<file path="config.mk">
export PLATFORM = ihp-sg13g2
export DESIGN_NAME = mdio_phy_responder
export DESIGN_NICKNAME = d
export VERILOG_FILES = /design/src/rtl/mdio_phy_responder.sv
export SDC_FILE = /design/constraint.sdc
export NUM_CORES = 1
export LEC_CHECK = 0
export BUFFER_PORTS_ARGS = -buffer_cell sg13g2_buf_2
export CORE_MARGIN = 22
export CORE_UTILIZATION = 52
export CTS_BUF_LIST = sg13g2_buf_8
export CTS_CLUSTER_DIAMETER = 60
export DETAILED_ROUTE_END_ITERATION = 8
export GPL_TIMING_DRIVEN = 0
export PLACE_DENSITY = 0.78
export SYNTH_ARGS = -nofsm -noshare
export SYNTH_HDL_FRONTEND = slang
export SYNTH_SLANG_ARGS = --single-unit
</file>
<file path="constraint.sdc">
create_clock -name clk_clk -period 4.7 [get_ports clk_clk]
set_input_delay 0.94 -clock clk_clk [delete_from_list [all_inputs] [get_ports clk_clk]]
set_output_delay 0.94 -clock clk_clk [all_outputs]
set_load 0.02 [all_outputs]
</file>
<file path="src/rtl/mdio_phy_responder.sv">
// mdio_phy_responder
//   PHY-side Clause 22 MDIO management responder. Decodes management frames
//   on mdc/mdio_in (sampled on MDC rising edges), serves reads from a 32x16
//   register file by driving mdio_out/mdio_oen on MDC falling edges, and
//   commits writes with a one-cycle wr_strobe.
// Ports:
//   clk_clk, reset_reset_n      system clock, synchronous active-low reset
//   mdc, mdio_in, link_up       asynchronous inputs (2-FF synchronized)
//   mdio_out, mdio_oen          MDIO drive data / enable (oen=1 releases bus)
//   ctrl_reg                    register 0 contents
//   wr_strobe, wr_addr, wr_data committed-write pulse and its address/data
module mdio_phy_responder #(
    parameter logic [4:0]  PHY_ADDR     = 5'd0,
    parameter logic [15:0] PHY_ID1      = 16'h0141,
    parameter logic [15:0] PHY_ID2      = 16'h0CC2,
    parameter logic [15:0] CTRL_DEFAULT = 16'h1140,
    parameter logic [15:0] STATUS_BASE  = 16'h7949,
    parameter int          PREAMBLE_MIN = 32
) (
    input  logic        clk_clk,
    input  logic        reset_reset_n,
    input  logic        mdc,
    input  logic        mdio_in,
    output logic        mdio_out,
    output logic        mdio_oen,
    input  logic        link_up,
    output logic [15:0] ctrl_reg,
    output logic        wr_strobe,
    output logic [4:0]  wr_addr,
    output logic [15:0] wr_data
);

    typedef enum logic [2:0] {
        S_IDLE, S_ST1, S_OP, S_PHYAD, S_REGAD, S_TA, S_DATA, S_SKIP
    } state_t;

    localparam logic [5:0] PRE_MIN = 6'(PREAMBLE_MIN);

    logic [2:0]  mdc_q;
    logic [1:0]  mdio_q, link_q;
    logic        rise_q, fall_q;
    state_t      state_q, state_d;
    logic [5:0]  pre_cnt_q;
    logic [4:0]  bit_cnt_q;
    logic        op_q, rd_q;
    logic [4:0]  phyad_q, regad_q;
    logic [15:0] sh_q;
    logic [15:0] rf_q [32];
    logic        mdio_out_q, mdio_oen_q, wr_strobe_q;
    logic [4:0]  wr_addr_q;
    logic [15:0] wr_data_q;
    logic        bit_w;
    logic [15:0] rd_val, wdat;

    assign bit_w = mdio_q[1];
    // Write data is complete only with the D0 bit sampled on this rise.
    assign wdat  = {sh_q[14:0], bit_w};

    // Synchronizers carry no reset; rise/fall events are registered so they
    // appear three cycles after the pin edge.
    always_ff @(posedge clk_clk) begin
        mdc_q  <= {mdc_q[1:0], mdc};
        mdio_q <= {mdio_q[0], mdio_in};
        link_q <= {link_q[0], link_up};
    end

    always_comb begin
        unique case (regad_q)
            5'd1:    rd_val = {STATUS_BASE[15:3], link_q[1], STATUS_BASE[1:0]};
            5'd2:    rd_val = PHY_ID1;
            5'd3:    rd_val = PHY_ID2;
            default: rd_val = rf_q[regad_q];
        endcase
    end

    always_comb begin
        state_d = state_q;
        if (rise_q) begin
            unique case (state_q)
                S_IDLE:  if (!bit_w && pre_cnt_q >= PRE_MIN) state_d = S_ST1;
                S_ST1:   state_d = bit_w ? S_OP : S_IDLE;
                S_OP:    if (bit_cnt_q == 5'd0)
                             state_d = (op_q != bit_w) ? S_PHYAD : S_IDLE;
                S_PHYAD: if (bit_cnt_q == 5'd0) state_d = S_REGAD;
                S_REGAD: if (bit_cnt_q == 5'd0)
                             state_d = (phyad_q == PHY_ADDR) ? S_TA : S_SKIP;
                S_TA:    if (bit_cnt_q == 5'd0) state_d = S_DATA;
                S_DATA:  if (bit_cnt_q == 5'd0) state_d = S_IDLE;
                S_SKIP:  if (bit_cnt_q == 5'd0) state_d = S_IDLE;
                default: state_d = S_IDLE;
            endcase
        end
    end

    always_ff @(posedge clk_clk) begin
        if (!reset_reset_n) begin
            rise_q      <= 1'b0;
            fall_q      <= 1'b0;
            state_q     <= S_IDLE;
            pre_cnt_q   <= '0;
            bit_cnt_q   <= '0;
            op_q        <= 1'b0;
            rd_q        <= 1'b0;
            phyad_q     <= '0;
            regad_q     <= '0;
            sh_q        <= '0;
            mdio_out_q  <= 1'b1;
            mdio_oen_q  <= 1'b1;
            wr_strobe_q <= 1'b0;
            wr_addr_q   <= '0;
            wr_data_q   <= '0;
            for (int i = 0; i < 32; i++) rf_q[i] <= (i == 0) ? CTRL_DEFAULT : '0;
        end else begin
            rise_q      <= mdc_q[1] & ~mdc_q[2];
            fall_q      <= ~mdc_q[1] & mdc_q[2];
            state_q     <= state_d;
            wr_strobe_q <= 1'b0;

            if (rise_q) begin
                // Preamble run length: only ones seen in IDLE accumulate.
                if (state_q == S_IDLE && bit_w)
                    pre_cnt_q <= (pre_cnt_q == 6'd63) ? pre_cnt_q : pre_cnt_q + 6'd1;
                else
                    pre_cnt_q <= '0;

                if (state_d != state_q) begin
                    unique case (state_d)
                        S_OP:    bit_cnt_q <= 5'd1;
                        S_PHYAD: bit_cnt_q <= 5'd4;
                        S_REGAD: bit_cnt_q <= 5'd4;
                        S_TA:    bit_cnt_q <= 5'd1;
                        S_DATA:  bit_cnt_q <= 5'd15;
                        S_SKIP:  bit_cnt_q <= 5'd17;
                        default: bit_cnt_q <= 5'd0;
                    endcase
                end else if (state_q != S_IDLE) begin
                    bit_cnt_q <= bit_cnt_q - 5'd1;
                end

                unique case (state_q)
                    S_OP: begin
                        if (bit_cnt_q == 5'd1) op_q <= bit_w;
                        else                   rd_q <= op_q & ~bit_w;
                    end
                    S_PHYAD: phyad_q <= {phyad_q[3:0], bit_w};
                    S_REGAD: regad_q <= {regad_q[3:0], bit_w};
                    S_TA:    if (bit_cnt_q == 5'd1 && rd_q) sh_q <= rd_val;
                    S_DATA: begin
                        if (!rd_q) begin
                            sh_q <= wdat;
                            if (bit_cnt_q == 5'd0) begin
                                if (regad_q == 5'd0) begin
                                    wr_strobe_q <= 1'b1;
                                    wr_addr_q   <= regad_q;
                                    wr_data_q   <= wdat;
                                    // Bit 15 is a self-clearing soft reset.
                                    if (wdat[15])
                                        for (int i = 0; i < 32; i++)
                                            rf_q[i] <= (i == 0) ? CTRL_DEFAULT : '0;
                                    else
                                        rf_q[0] <= wdat;
                                end else if (regad_q > 5'd3) begin
                                    wr_strobe_q     <= 1'b1;
                                    wr_addr_q       <= regad_q;
                                    wr_data_q       <= wdat;
                                    rf_q[regad_q]   <= wdat;
                                end
                            end
                        end
                    end
                    default: ;
                endcase
            end

            // Drive side: TA2 zero, then D15..D0, release on the fall after D0.
            if (fall_q) begin
                if (rd_q && state_q == S_TA && bit_cnt_q == 5'd0) begin
                    mdio_oen_q <= 1'b0;
                    mdio_out_q <= 1'b0;
                end else if (rd_q && state_q == S_DATA) begin
                    mdio_oen_q <= 1'b0;
                    mdio_out_q <= sh_q[15];
                    sh_q       <= {sh_q[14:0], 1'b0};
                end else begin
                    mdio_oen_q <= 1'b1;
                    mdio_out_q <= 1'b1;
                end
            end
        end
    end

    assign mdio_out  = mdio_out_q;
    assign mdio_oen  = mdio_oen_q;
    assign ctrl_reg  = rf_q[0];
    assign wr_strobe = wr_strobe_q;
    assign wr_addr   = wr_addr_q;
    assign wr_data   = wr_data_q;

endmodule

</file>
==> impl_metrics.tcl, run 1 <==
set metrics [dict create \
    die_width_um 349 \
    htreeDepth 4 \
    taps 0 \
    track_usage_pct 13.8 \
    path_class "flip-flop to flip-flop" \
    slowest_stage "buf_1" \
    max_freq_mhz 291 \
    postRouteAntennaNets 0 \
    row_count 80 \
    leakagePower_uw 2.56 \
    grt_pass1_vias 21800 \
    design_area_um2 56600 \
    cts_tree "done" \
    fin_nets 3393 \
    dieArea_um2 122000 \
    finalSetupTns_ns 0 \
    cts_resized 0 \
    ir_worst_vdd_mv 2.59 \
    syn_inst 2526 \
    hp-start "mdc_q[0]$_DFF_P_" \
    cap_violations 0 \
    syn_area_um2 48500 \
    antenna_found_initial 0 \
    path_cells "buf_2 > buf_1 > buf_2 > buf_1 > buf_4 > buf_1 > buf_2 > buf_1 > mux2_1 > nor2_1 > a21oi_1 > a21oi_1 > o21ai_1" \
    worstPathRequired_ns 4.95 \
    dp_hpwl_um 106000 \
    finalCritPeriodShare_pct 73.1 \
    yosysSeqAreaShare_pct 54.9 \
    failed_checks "fanout limit" \
    cts_num_sinks 543 \
    final.fill_count 4515 \
    clk_latency_ns 0.39 \
    cts_buffer_depth 3 \
    core-area_um2 92300 \
    final_cell_mix "543 x dfrbpq_1, 543 x tiehi, 487 x inv_1, 469 x a22oi_1, 312 x buf_1" \
    via_per_inst 6.76 \
    grt_setup_unrepaired "no" \
    initial_core_util_pct 52.5 \
    synth_cell_types 39 \
    clk_pin_slew_ns 0.03 \
    power_density_nw_per_um2 164 \
    rrSetupSlack_ns 1.26 \
    numCtsBuffers 90 \
    avgSynthCellArea_um2 19.2 \
    grt_max_degree 17 \
    wire_per_inst_um 38.6 \
    crit_path_frequent_cell "buf_1" \
    ys_seq_elements 543 \
    io_pins 45 \
    vias 23100 \
    fin_ws_ns 1.26 \
    n_antenna_cell 0 \
    setup_violations 0 \
    cts_setup_buffers 0 \
    ctsHoldBuffers 0 \
    placed_area_um2 54200 \
    drive_gt1_share_pct 11.0 \
    firstDrtPassIters 5 \
    drv_slew 0 \
    grt_pass1_wl_um 186000 \
    drt_iter0_drc 2466 \
    syn_to_final_growth_pct 16.7 \
    io_buffer_count 42 \
    pre_cts_ws_ns 1.39 \
    status "finished, violations left" \
    routed_wirelength_um 131000 \
    cp_top_family "buffers and inverters" \
    place.gp.congestion 0.500 \
    finalPower_uw 9290 \
    slew_headroom_pct 74.2 \
    root_buffer "buf_8" \
    period_minus_slack_ns 3.44 \
    synthFlopType "dfrbpq_1" \
    crit_path_max_fanout 8 \
    cp.buffers_inverters 8 \
    hp-class "flip-flop to flip-flop" \
    grt.overflow.total 0 \
    tightest_slew_ns 0.648 \
    skew_ns 0.0123 \
    drc_errors 0 \
    yosysWarnings 1 \
    cp.arrival_ns 3.69 \
    drv_fanout 1 \
    die_h_um 349 \
    worstSetupEndpointType "flip-flop" \
    critPathLaunchType "flip-flop" \
    slowest_delay_ns 0.49 \
    hold_viol 0 \
]
## cell usage after synthesis (3+ instances only)
cell	n	area [um2]
inv_1	481	2620
nand4_1	10	109
buf_16	3	136
and2_1	44	399
nor2_1	68	494
nand2_1	88	639
nor3_2	10	163
a221oi_1	32	464
nor4_1	7	76.2
mux4_1	111	4230
nand2_2	3	32.7
buf_4	48	697
nand2b_1	21	191
and3_1	4	50.8
buf_8	51	1200
o21ai_1	68	617
a21oi_1	57	517
nand3b_1	4	50.8
buf_1	126	914
buf_2	83	753
nor4_2	4	87.1
a21o_1	10	127
a22oi_1	469	5090
dfrbpq_1	543	26600
mux2_1	54	980
nor3_1	34	308
nor2b_1	28	254
nor2_2	21	229
nand3_1	24	218
or3_1	4	50.8
or2_1	5	45.4
## kinds of logic (layout without fill, tap and decap cells)
| family | count (synthesis) | in the layout | share of synthesized area [%] |
|---|---|---|---|
| compound gates | 636 | 636 | 14.1 |
| xor+xnor | 3 | 3 | 0.0898 |
| buf+inv | 793 | 1134 | 13.1 |
| flops | 543 | 543 | 54.9 |
| mux | 165 | 165 | 10.7 |
| other cells | 2 | 544 | 0.0299 |
| simple gates | 384 | 384 | 7.16 |
## power by group
part	internal, uW	switching (uW)
Clock	1550	1250
Combinational	63.5	165
Sequential	6250	1.44
Total	7860	1420
## worst paths after layout
path	endpoint	cells past startpoint
setup / recovery	sh_q[14]$_SDFF_PN0_	13
hold / removal	mdc_q[1]$_DFF_P_	0
setup reg to reg	sh_q[14]$_SDFF_PN0_	13
hold reg to reg	mdc_q[1]$_DFF_P_	0
## registers in the layout (all words and copies together) (netlist names), 2 cells and up, named ones only
name       cells
sh_q          16
phyad_q        5
pre_cnt_q      6
wr_addr        5
regad_q        5
state_q        3
rf_q         463
wr_data       16
bit_cnt_q      5
link_q         2
mdio_q         2
mdc_q          3
## layout make-up
| cell class | count | area [um2] | share of cell area [%] |
|---|---|---|---|
| plain buffers | 311 | 3700 | 6.54 |
| multi-input cells | 1188 | 15600 | 27.5 |
| inverters | 482 | 2630 | 4.64 |
| tie cells | 544 | 3950 | 6.98 |
| clock buffers | 98 | 2310 | 4.08 |
| repair buffers | 228 | 1730 | 3.06 |
| flip-flops and latches | 543 | 26600 | 47.0 |
| clock inverters | 15 | 131 | 0.231 |
## per-stage QoR
step                      util, %  hold WS (ns)  cells
after detailed placement     58.7         0.186   3296
after global routing         61.3         0.186   3409
final                        61.3         0.190   3409
after floorplan                 -         0.184   3068
after global placement       57.2         0.186   3110
after CTS                    61.3         0.181   3409
## layer usage
metal   wire length (um)  vias to the layer above  GRT usage (%)
Metal5               902                        -          0.151
Metal4             17200                       80           2.97
Metal3             54900                     1763           20.8
Metal2             58500                    10800           32.9
Metal1                 -                    10400              -
Note: power is estimated with default switching activity, not from simulation.
==> run 2, diff against run 1 <==
--- a/config.mk
+++ b/config.mk
@@ -5,6 +5,7 @@
 export SDC_FILE = /design/constraint.sdc
 export NUM_CORES = 1
 export LEC_CHECK = 0
+export ABC_AREA = 1
 export BUFFER_PORTS_ARGS = -buffer_cell sg13g2_buf_2
 export CORE_MARGIN = 22
 export CORE_UTILIZATION = 52
@@ -12,7 +13,7 @@
 export CTS_CLUSTER_DIAMETER = 60
 export DETAILED_ROUTE_END_ITERATION = 8
 export GPL_TIMING_DRIVEN = 0
-export PLACE_DENSITY = 0.78
+export PLACE_DENSITY = 0.81
 export SYNTH_ARGS = -nofsm -noshare
 export SYNTH_HDL_FRONTEND = slang
 export SYNTH_SLANG_ARGS = --single-unit
==> constraint.sdc (replaced) <==
create_clock -name clk_clk -period 2.91 [get_ports clk_clk]
set_input_delay 0.582 -clock clk_clk [delete_from_list [all_inputs] [get_ports clk_clk]]
set_output_delay 0.582 -clock clk_clk [all_outputs]
set_load 0.02 [all_outputs]
==> run 2 against run 1 <==
  * The flow still finishes with violations (fanout limit)
  * Flip-flop and latch count unchanged
  * Total power rose by 62%
  * Register-to-register slack worse by 1.2 ns
  * Sequential share of layout area fell by 0.42 points
  * Cell count rose by 17%
  * Global-route usage grew 2.2 points
  * Die area rose by 0.39%
==> impl_metrics.tcl, run 2 <==
set metrics [dict create \
    status "finished, violations left" \
    failed_checks "fanout limit" \
    tightest_slew_ns 0.551 \
    crit_path_frequent_cell "buf_1" \
    skew_ns 0.0164 \
    setup_violations 0 \
    p_seq_share_pct 67.1 \
    cts_buffer_depth 3 \
    drt_iter0_drc 3049 \
    cp_top_family "buffers and inverters" \
    initial_core_util_pct 52.7 \
    routed_wirelength_um 154000 \
    cp.arrival_ns 3.15 \
    placed_area_um2 54600 \
    syn_to_final_growth_pct 17.3 \
    clkPwrFrac_pct 30.6 \
    hold_ws_ns 0.194 \
    place.gp.congestion 0.529 \
    drc_errors 0 \
    drv_slew 0 \
    drive_gt1_share_pct 8.36 \
    p_int_uw 12700 \
    core-area_um2 92500 \
    cts_num_sinks 543 \
    yosys-top-cells-area "dfrbpq_1 55%, o21ai_1 13%, nand2_1 9.4%, a21oi_1 3.4%, buf_1 2.7%" \
    p_sw_share_pct 15.3 \
    postRouteAntennaNets 0 \
    io_pins 45 \
    hold_viol 0 \
    period_minus_slack_ns 2.88 \
    synth_cell_types 35 \
    hp-class "flip-flop to flip-flop" \
    ys_top_cells_by_count "696 x o21ai_1, 632 x nand2_1, 543 x dfrbpq_1" \
    syn_area_um2 48700 \
    power_density_nw_per_um2 263 \
    synth.most_common_cell "o21ai_1" \
    largest-register "rf_q" \
    final_common_cell "o21ai_1" \
    cp.buffers_inverters 8 \
    track_usage_pct 16.0 \
    power_frac_comb_pct 2.3 \
    ctsHoldBuffers 0 \
    root_buffer "buf_8" \
    synthFlopType "dfrbpq_1" \
    vias 26300 \
    cts_setup_buffers 0 \
    wire_per_inst_um 38.6 \
    path_cells "buf_1 > inv_1 > buf_1 > buf_2 > buf_1 > buf_2 > buf_1 > buf_2 > o21ai_1 > nand3_1 > nand3_1 > nand3_1 > a21o_1 > a21oi_1" \
    max_freq_mhz 347 \
    slowest_stage "buf_2" \
    syn_inst 3077 \
    cts_tree "done" \
    die_h_um 350 \
    antenna_found_initial 0 \
    drv_fanout 1 \
    yosysTopAreaCell "dfrbpq_1" \
    slew_headroom_pct 78.0 \
    cap_violations 0 \
    hp-start "link_q[0]$_DFF_P_" \
    final_cell_mix "696 x o21ai_1, 632 x nand2_1, 543 x dfrbpq_1, 543 x tiehi, 393 x buf_1" \
    slowest_delay_ns 0.29 \
    finalCritPeriodShare_pct 98.9 \
    dieArea_um2 123000 \
    grt_pass1_wl_um 211000 \
    ys_seq_elements 543 \
    switching_power_uw 2310 \
    clk_latency_ns 0.39 \
    io_buffer_count 42 \
    grt_setup_unrepaired "no" \
    row_count 80 \
    taps 0 \
    synth_top_area_share_pct 54.6 \
    grt_max_degree 17 \
    via_per_inst 6.58 \
    n_antenna_cell 0 \
    clk_pin_slew_ns 0.03 \
    firstDrtPassIters 5 \
    path_class "flip-flop to flip-flop" \
    dp_hpwl_um 121000 \
    die_width_um 350 \
    numCtsBuffers 90 \
    design_area_um2 57100 \
    largest_register_ff_count 463 \
    htreeDepth 4 \
    crit_path_max_fanout 8 \
    leakagePower_uw 2.49 \
    grt_pass1_vias 24700 \
    avgSynthCellArea_um2 15.8 \
    worstSetupEndpointType "flip-flop" \
    grt.overflow.total 0 \
    worstPathRequired_ns 3.18 \
    yosysSeqAreaShare_pct 54.6 \
    fin_nets 3978 \
    yosysWarnings 1 \
    ir_worst_vdd_mv 9.64 \
    critPathLaunchType "flip-flop" \
]
[run 2: path summary, 6_finish.rpt]
check / to / cells past startpoint / slack [ns]
worst max register to register: sh_q[7]$_SDFF_PN0_ / 14 / 0.03
worst max-delay path: sh_q[7]$_SDFF_PN0_ / 14 / 0.03
worst min register to register: link_q[1]$_DFF_P_ / 0 / 0.19
worst min-delay path: link_q[1]$_DFF_P_ / 0 / 0.19
[run 2: worst reg2reg max path, delay by kind of cell (launching register included)]
family | cells | stage delay [ns]
AOI/OAI and AO/OA | 3 | 0.39
and+or+nand+nor | 3 | 0.48
buffers and inverters | 8 | 1.73
DFF | 1 | 0.17
[run 2: cell families (layout without fill, tap and decap cells)]
group	count (synthesis)	in the layout	synth area share (%)
other	2	544	0.0298
muxes	1	1	0.0372
DFF	543	543	54.6
AOI/OAI and AO/OA	958	958	18.3
and+or+nand+nor	1055	1055	17.3
buffers and inverters	516	891	9.68
xor gates and xnor gates	2	2	0.0596
[run 2: layout make-up]
cell class | count | area [um2]
fillers | 4825 | 35300
flip-flops and latches | 543 | 26600
multi-input cells | 2016 | 17400
tie cells | 544 | 3950
plain buffers | 327 | 3650
clock buffers | 100 | 2360
repair buffers | 262 | 2000
inverters | 189 | 1070
clock inverters | 13 | 109
[run 2: stage by stage]
| stage | setup TNS, ns | cells | setup WS [ns] | power, uW | utilization (%) |
|---|---|---|---|---|---|
| global placement | 0 | 3661 | 0.101 | 10500 | 57.3 |
| finish | 0 | 3994 | 0.0311 | 15000 | 61.8 |
| floorplan | 0 | 3619 | 1.24 | 10400 | - |
| CTS | 0 | 3994 | 0.0188 | 15000 | 61.8 |
| detailed placement | -0.725 | 3881 | -0.278 | 10500 | 59.1 |
| global route | 0 | 3994 | 0.00334 | 15300 | 61.8 |
[run 2: repair_timing]
item	4_1_cts	5_1_grt
resized for setup	4	8
endpoints found under the hold margin	0	0
endpoints found under the setup margin	4	10
[run 2: layer usage]
metal	vias to the layer above	wire, um	track usage, %
Metal1	11900	-	-
Metal2	12000	57700	33.5
Metal3	2103	67800	26.0
Metal4	259	24700	4.71
Metal5	-	3950	1.03
[run 2: power groups by stage]
stage	clock, uW	sequential, uW	combinational [uW]
floorplan	0	10200	219
global placement	0	10200	285
detailed placement	0	10200	312
CTS	4550	10100	313
global route	4820	10100	365
finish	4610	10100	339
